File: src/rtl/injetor_stream_if.sv
// Stream bundle for the error injector: upstream word in, downstream word out.
//   in_valid/in_ready/entrada         upstream valid/ready handshake and word
//   out_valid/out_ready/saida         downstream valid/ready handshake and word
//   injetado                          qualifies saida: 1 = word was corrupted
// Modports: slave = injector side, master = environment (producer + consumer).
interface injetor_stream_if #(
    parameter int W = 9
);
    logic         in_valid;
    logic         in_ready;
    logic [W-1:0] entrada;
    logic         out_valid;
    logic         out_ready;
    logic [W-1:0] saida;
    logic         injetado;

    modport slave (
        input  in_valid, entrada, out_ready,
        output in_ready, out_valid, saida, injetado
    );

    modport master (
        output in_valid, entrada, out_ready,
        input  in_ready, out_valid, saida, injetado
    );
endinterface

File: src/rtl/injetor_stream.sv
// Error injector for parity-protected words on a valid/ready stream. Sits
// between parity generator and checker and flips chosen bits in single-shot,
// periodic or walking-bit mode, counting delivered corrupted words.
// Ports:
//   clk, rst      clock (rising edge) and async active-high reset
//   s             stream bundle (injetor_stream_if.slave), 1-cycle latency
//   cfg_arm       one-cycle pulse: latch cfg_* and start the selected mode
//   cfg_modo      00 off, 01 single-shot, 10 periodic, 11 walking
//   cfg_bit       bit index to flip (start index when walking)
//   cfg_periodo   periodic mode: corrupt every cfg_periodo-th word
//   ativo         1 while the FSM is not IDLE
//   cont_inj      saturating count of corrupted words delivered
// Build option: INJETOR_DUPLO_ERRO_EN flips bit b and its wrap-around
// neighbour, a double error that parity cannot detect.
//
// state    | meaning
// IDLE     | no injection, words pass unmodified
// UNICO    | corrupt the next accepted word, then return to IDLE
// CONTINUO | periodic or walking injection until re-armed
module injetor_stream #(
    parameter int W     = 9,
    parameter int IW    = 4,
    parameter int PER_W = 16,
    parameter int CNT_W = 16
) (
    input  logic             clk,
    input  logic             rst,
    injetor_stream_if.slave  s,
    input  logic             cfg_arm,
    input  logic [1:0]       cfg_modo,
    input  logic [IW-1:0]    cfg_bit,
    input  logic [PER_W-1:0] cfg_periodo,
    output logic             ativo,
    output logic [CNT_W-1:0] cont_inj
);
    typedef enum logic [1:0] {IDLE, UNICO, CONTINUO} state_t;

    localparam logic [IW-1:0] ULT = IW'(W - 1);

    state_t           state;
    logic [IW-1:0]    bit_lat;
    logic [PER_W-1:0] per_lat;
    logic [PER_W-1:0] cnt;
    logic             walk_lat;

    logic             accept;
    logic             sel;
    logic             in_range;
    logic [IW-1:0]    b_next;
    logic [PER_W:0]   cnt_inc;
    logic [W-1:0]     mask;

    assign s.in_ready = !s.out_valid || s.out_ready;
    assign accept     = s.in_valid && s.in_ready;
    assign ativo      = (state != IDLE);

    always_comb begin
        // Extra top bit keeps cnt+1 from wrapping before the compare.
        cnt_inc  = {1'b0, cnt} + 1'b1;
        b_next   = (bit_lat == ULT) ? '0 : bit_lat + IW'(1);
        in_range = (bit_lat <= ULT);
        sel      = 1'b0;
        case (state)
            UNICO:    sel = 1'b1;
            CONTINUO: sel = walk_lat || (cnt_inc >= {1'b0, per_lat});
            default:  sel = 1'b0;
        endcase
        mask = '0;
        if (sel && in_range) begin
            mask = W'(1) << bit_lat;
`ifdef INJETOR_DUPLO_ERRO_EN
            mask = mask | (W'(1) << b_next);
`endif
        end
    end

    always_ff @(posedge clk or posedge rst) begin
        if (rst) begin
            state      <= IDLE;
            bit_lat    <= '0;
            per_lat    <= '0;
            cnt        <= '0;
            walk_lat   <= 1'b0;
            s.out_valid <= 1'b0;
            s.saida    <= '0;
            s.injetado <= 1'b0;
            cont_inj   <= '0;
        end else begin
            if (accept) begin
                s.out_valid <= 1'b1;
                s.saida     <= s.entrada ^ mask;
                s.injetado  <= (mask != '0);
            end else if (s.out_ready) begin
                s.out_valid <= 1'b0;
            end

            if (s.out_valid && s.out_ready && s.injetado && !(&cont_inj))
                cont_inj <= cont_inj + 1'b1;

            // An arm overrides whatever the accepted word would have done to
            // the FSM; the word itself was already masked with the old config.
            if (cfg_arm) begin
                bit_lat  <= cfg_bit;
                per_lat  <= cfg_periodo;
                cnt      <= '0;
                walk_lat <= cfg_modo[0];
                case (cfg_modo)
                    2'b00:   state <= IDLE;
                    2'b01:   state <= UNICO;
                    default: state <= CONTINUO;
                endcase
            end else if (accept) begin
                case (state)
                    UNICO: state <= IDLE;
                    CONTINUO: begin
                        if (walk_lat)
                            bit_lat <= b_next;
                        else
                            cnt <= sel ? '0 : cnt_inc[PER_W-1:0];
                    end
                    default: ;
                endcase
            end
        end
    end
endmodule
File: src/flat_wrapper.sv
// flat-port wrapper written by rule: the top's interface ports become plain ports
module injetor_stream_flat 
#(
    parameter int W     = 9,
    parameter int IW    = 4,
    parameter int PER_W = 16,
    parameter int CNT_W = 16
)
  (clk, rst, cfg_arm, cfg_modo, cfg_bit, cfg_periodo, ativo, cont_inj, s_in_valid, s_entrada, s_out_ready, s_in_ready, s_out_valid, s_saida, s_injetado);
  injetor_stream_if #(.W(W)) s_i ();
  input  logic clk;
  input  logic rst;
  input  logic cfg_arm;
  input  logic [1:0] cfg_modo;
  input  logic [IW-1:0] cfg_bit;
  input  logic [PER_W-1:0] cfg_periodo;
  output logic ativo;
  output logic [CNT_W-1:0] cont_inj;
  input wire logic [$bits(s_i.in_valid)-1:0] s_in_valid;
  input wire logic [$bits(s_i.entrada)-1:0] s_entrada;
  input wire logic [$bits(s_i.out_ready)-1:0] s_out_ready;
  output wire logic [$bits(s_i.in_ready)-1:0] s_in_ready;
  output wire logic [$bits(s_i.out_valid)-1:0] s_out_valid;
  output wire logic [$bits(s_i.saida)-1:0] s_saida;
  output wire logic [$bits(s_i.injetado)-1:0] s_injetado;
  assign s_i.in_valid = s_in_valid;
  assign s_i.entrada = s_entrada;
  assign s_i.out_ready = s_out_ready;
  assign s_in_ready = s_i.in_ready;
  assign s_out_valid = s_i.out_valid;
  assign s_saida = s_i.saida;
  assign s_injetado = s_i.injetado;
  injetor_stream #(.W(W), .IW(IW), .PER_W(PER_W), .CNT_W(CNT_W)) u_core (.clk(clk), .rst(rst), .s(s_i), .cfg_arm(cfg_arm), .cfg_modo(cfg_modo), .cfg_bit(cfg_bit), .cfg_periodo(cfg_periodo), .ativo(ativo), .cont_inj(cont_inj));
endmodule
File: config.mk
export PLATFORM = asap7
export DESIGN_NAME = injetor_stream_flat
export DESIGN_NICKNAME = d
export VERILOG_FILES = /design/src/rtl/injetor_stream_if.sv /design/src/rtl/injetor_stream.sv /design/src/flat_wrapper.sv
export SDC_FILE = /design/constraint.sdc
export NUM_CORES = 1
export LEC_CHECK = 0
export BUFFER_PORTS_ARGS = -buffer_cell BUFx4_ASAP7_75t_R
export CAP_MARGIN = 20
export CORE_MARGIN = 0.5
export CORE_UTILIZATION = 64
export CORNER = TC
export CTS_CLUSTER_SIZE = 12
export DETAILED_ROUTE_END_ITERATION = 6
export GPL_ROUTABILITY_DRIVEN = 0
export MAX_ROUTING_LAYER = M5
export PLACE_DENSITY = 0.93
export REMOVE_ABC_BUFFERS = 1
export SYNTH_ARGS = -nofsm -noshare
export SYNTH_HDL_FRONTEND = slang
export SYNTH_SLANG_ARGS = --single-unit
File: constraint.sdc
# times in ps, capacitances in fF
create_clock -name clk -period 725 [get_ports clk]
set_input_delay 108.75 -clock clk [delete_from_list [all_inputs] [get_ports clk]]
set_output_delay 108.75 -clock clk [all_outputs]
set_load 2 [all_outputs]
# Word-level counts from Yosys, hierarchy flattened
# Cells that the tools add are included.
# Widths: inputs -> output; s select.
# totals
ff_bits,66
latch_bits,0
ram_bits,0
romBits,0
inputBits,36
output_inout_bits,29
wordCells,60
memories,0
# classes
add_sub_neg,3
multipliers,0
div_mod_pow,0
order_cmp,2
eq_ne,5
shift,1
n_mux,18
bitwise_logic,1
reduce_logical,21
# ops
cell,count
$mux 16,5
$mux 4,5
$add 16x1->17 const B,1
$ge 17x16->1,1
$add 16x1->16 const B,1
$reduce_and 16->1,1
$reduce_bool 2->1,6
$mux 9,1
$reduce_bool 9->1,1
$shl 1x4->9 const A,1
$xor 9x9->9,1
$mux 2,3
$reduce_and 3->1,2
$logic_and 1x1->1,5
$add 4x1->4 const B,1
$eq 2x1->1 const B,2
$eq 4x4->1 const B,1
$le 4x4->1 const B,1
$pmux 2 s2,1
$eq 2x2->1 const B,1
$logic_not 1->1,2
$logic_not 2->1,1
$logic_or 1x1->1,2
$mux 1,2
3 further kinds,3

# Depth between registers and ports, before layout
# logic_depth
ltp_word,9
depth_mapped,14
mapped_depth_nobuf,10

# Least setup slack after synthesis
# OpenSTA, ideal clock, no wires.
# synth_timing
path_type,register to register
from,register u_core.cnt[1]
to,"register, netlist name u_core.s.saida[7]"
setup_ps,19.2
arrival_ps,439.0
required_ps,705.8
path_slack_ps,266.9
stages_incl_launch_ff,15
path_buffers,4
period_less_slack_ps,458.1
cell_sequence,DFFASRHQNx1 BUFx4f OR5x1 BUFx6f OR3x1 NAND2x1 OA211x2 OA211x2 AO222x2 AO211x2 AO221x1 BUFx6f BUFx12f AND3x1 OA31x2
# synth_between
elab_chain_len,7
# synth_rtl
item,line_no,text
"start, declared",injetor_stream.sv:43,logic [PER_W-1:0] cnt;
"start signal, assigned",injetor_stream.sv:119,cnt <= sel ? '0 : cnt_inc[PER_W-1:0];
$add 16x1->17,injetor_stream.sv:59,"cnt_inc = {1'b0, cnt} + 1'b1;"
$ge 17x16->1,injetor_stream.sv:65,"CONTINUO: sel = walk_lat || (cnt_inc >= {1'b0, per_lat});"
$logic_or 1x1->1,injetor_stream.sv:65,
$pmux 1 s2,injetor_stream.sv:63,case (state)
$logic_and 1x1->1,injetor_stream.sv:69,if (sel && in_range) begin
$mux 9,injetor_stream.sv:69,
$xor 9x9->9,injetor_stream.sv:91,s.saida <= s.entrada ^ mask;
# Every way passes these cells.
# A chain may end at the register's enable or synchronous reset.

# Final worst setup path
# layout_timing
from,register u_core.cnt[1]
to,"register, netlist name u_core.s.saida[4]"
# layout_between
elab_chain_len,7
# layout_rtl
item,line_no
$add 16x1->17,injetor_stream.sv:59
$ge 17x16->1,injetor_stream.sv:65
$logic_or 1x1->1,injetor_stream.sv:65
$pmux 1 s2,injetor_stream.sv:63
$logic_and 1x1->1,injetor_stream.sv:69
$mux 9,injetor_stream.sv:69
$xor 9x9->9,injetor_stream.sv:91
# Every way passes these cells.

==> impl_metrics.csv <==
group,metric,value,unit
run_status,outcome,"finished, final reports clean",
timing,fin_skew,7.17,ps
power,ir_drop,2550,µV
floorplan,chipWidth,11.1,µm
grt,grt_overflow,0,
synth,avgSynthCellArea,0.136,µm²
place,place_area,75.2,µm²
routing,drt-wirelength-per-cell,1.69,µm
synth,syn_inst,482,
layout,diodes,0,
timing,holdWs,57.5,ps
floorplan,dieArea,124,µm²
run,cap_viol_max_count,0,
timing,rsz0062_at_grt,"no",
floorplan,fp.dieH,11.1,µm
setup_path,required,773,ps
timing,final-hold-violation-count,0,
grt,grt_usage,0.154,
synth,synth-warning-count,1,
timing,final.setup.tns,0,ps
timing,slew_headroom,0.331,
routing,drt-total-wl,1.15,mm
clocking,cts_buffers,9,
setup_path,critPathArrivalTime,619,ps
setup_path,cp-start-kind,"flop",
timing,setup_viol,0,
setup_path,end_kind,"flop",
clocking,hold_buffers,0,
setup_path,startpoint,"u_core.cnt[1]",
synth,synth_seq_cells,66,
place,portBuffers,64,
clocking,clk_latency,67,ps
floorplan,num_rows,37,
grt,grt_start_max_net_pins,67,
routing,first_pass_iters,4,
synth,ys_seq_area_frac,0.381,
power,leakage,53.1,nW
timing,timing.final.crit_share,0.788,
place,dp_hpwl,864,µm
clocking,clk_pin_slew,39,ps
synth,synth_area,65.7,µm²
clocking,cts_root_buffer,"BUFx2",
setup_path,crit_path_max_fanout,19,
grt,grt_first_pass_wirelength,1.92,mm
synth,synthArstFlopShare,1.00,
timing,period_needed,571,ps
power,p_per_area,3320,nW/µm²
floorplan,start_util,0.655,
power,finalPower,254,µW
layout,final_common_cell,"INVx1",
layout,drive_gt1_frac,0.312,
routing,vias_per_cell,7.02,
routing,final_antenna_net_count,0,
timing,finalMaxSlewViolations,0,
synth,synthDistinctLibCells,43,
hold_path,hold_start,"u_core.cont_inj[15]",
layout,postLayoutCoreUtil,0.762,
setup_path,r2r_start,"u_core.cnt[1]",
routing,drt_iter0_drc,106,
layout,synthToLayoutAreaGrowth,16.3,%
clocking,h-tree-depth,3,
layout,final_cell_mix,"INVx1 (68), DFFASRHQNx1 (66), TIEHIx1 (66), BUFx4 (64), NAND2x1 (41)",
synth,synth-main-ff-cell,"DFFASRHQNx1",
grt,grt_pass1_vias,4448,
floorplan,io_pins,65,
routing,drc,0,
clocking,cts_tree,"done",
setup_path,worstSetupPathType,"reg2reg",
timing,timing.fmax,1750,MHz
floorplan,core-area,100,µm²
clocking,cts_setup_buffers,0,
timing,tightest_slew,214,ps
routing,num_vias,4767,
clocking,cts_buffer_depth,2,
clocking,cts.repair.resized,0,
clocking,cts.sinks,66,
layout,final_nets,636,
layout,final_area,76.4,µm²
hold_path,min_path_type,"reg2reg",
==> area by class of cell <==
| type | count | area, µm² |
|---|---|---|
| fillers | 481 | 23.9 |
| well taps | 74 | 2.16 |
| inverters | 70 | 3.09 |
| flip-flops and latches | 66 | 25.0 |
| clock inverters | 6 | 0.510 |
| clock buffers | 10 | 0.729 |
| repair buffers | 65 | 6.62 |
| multi-input cells | 322 | 35.4 |
| tie cells | 66 | 2.89 |
==> critical path: stages, from the launching register on <==
cell and delay (ps):
DFFASRHQNx1 95, OR5x1 95, OR2x2 48, OA33x2 42, OA22x2 33, NOR3x1 13, AO222x2 27, AO211x2 29
AO221x1 86, OR3x1 39, AND5x2 39
==> flip-flops by register name, summed over array words and instances (netlist names) <==
signal and flops:
u_core.s.out_valid 1, u_core.per_lat 16, u_core.s.injetado 1, u_core.cont_inj 16, u_core.bit_lat 4, u_core.walk_lat 1
u_core.cnt 16, u_core.s.saida 9, u_core.state 2
==> worst paths after layout <==
check	slack, ps	cells past startpoint	end
hold reg to reg	57	1	u_core.cont_inj[15]
hold / removal	57	1	u_core.cont_inj[15]
min in group asynchronous	101	3	u_core.cont_inj[6]
setup / recovery	154	10	u_core.s.saida[4]
max in group asynchronous	575	3	u_core.cnt[5]
setup reg to reg	154	10	u_core.s.saida[4]
==> through the flow <==
stage	instances	setup WS [ps]
2_1_floorplan	524	195
3_3_place_gp	663	177
3_5_place_dp	663	166
4_1_cts	679	160
5_1_grt	679	146
6_report	679	154
==> synthesized netlist by cell type, types with 10 or more instances <==
cell type,n,area (µm²)
NAND2x1,41,3.59
BUFx2,16,1.17
DFFASRHQNx1,66,25.0
OR2x2,12,1.05
INVx1,70,3.06
OR3x1,39,3.41
NOR2x1,10,0.875
XNOR2x2,18,2.89
OA21x2,20,2.04
AO21x1,34,2.97
AND2x2,22,1.92
AND4x1,12,1.22
AO32x1,10,1.17
AND3x1,22,1.92
==> routing by layer <==
layer  vias to the layer above  wire length (µm)  track usage
M3                         319               621        0.261
M7                           -                 0            -
M1                        1827                 -            -
M4                          52               119       0.0331
M5                           0                31       0.0342
M2                        2569               372        0.246
M6                           0                 0            -
==> cell families (layout without fill, tap and decap cells) <==
| kind of cell | after synthesis | after routing | synth area share |
|---|---|---|---|
| AND/OR/NAND/NOR | 183 | 183 | 0.274 |
| flip-flops | 66 | 66 | 0.381 |
| XOR/XNOR | 29 | 29 | 0.0717 |
| buffers and inverters | 93 | 151 | 0.0794 |
| other | 1 | 66 | 0.000666 |
| AO/OA/AOI/OAI | 110 | 110 | 0.194 |
==> report_power, final <==
group          total [mW]  internal, mW  switching (mW)  leakage (nW)
registers           0.112        0.0981          0.0137          11.3
clock network      0.0603        0.0179          0.0424          1.27
logic              0.0815        0.0437          0.0377          40.5
(Power assumes the default switching activity.)
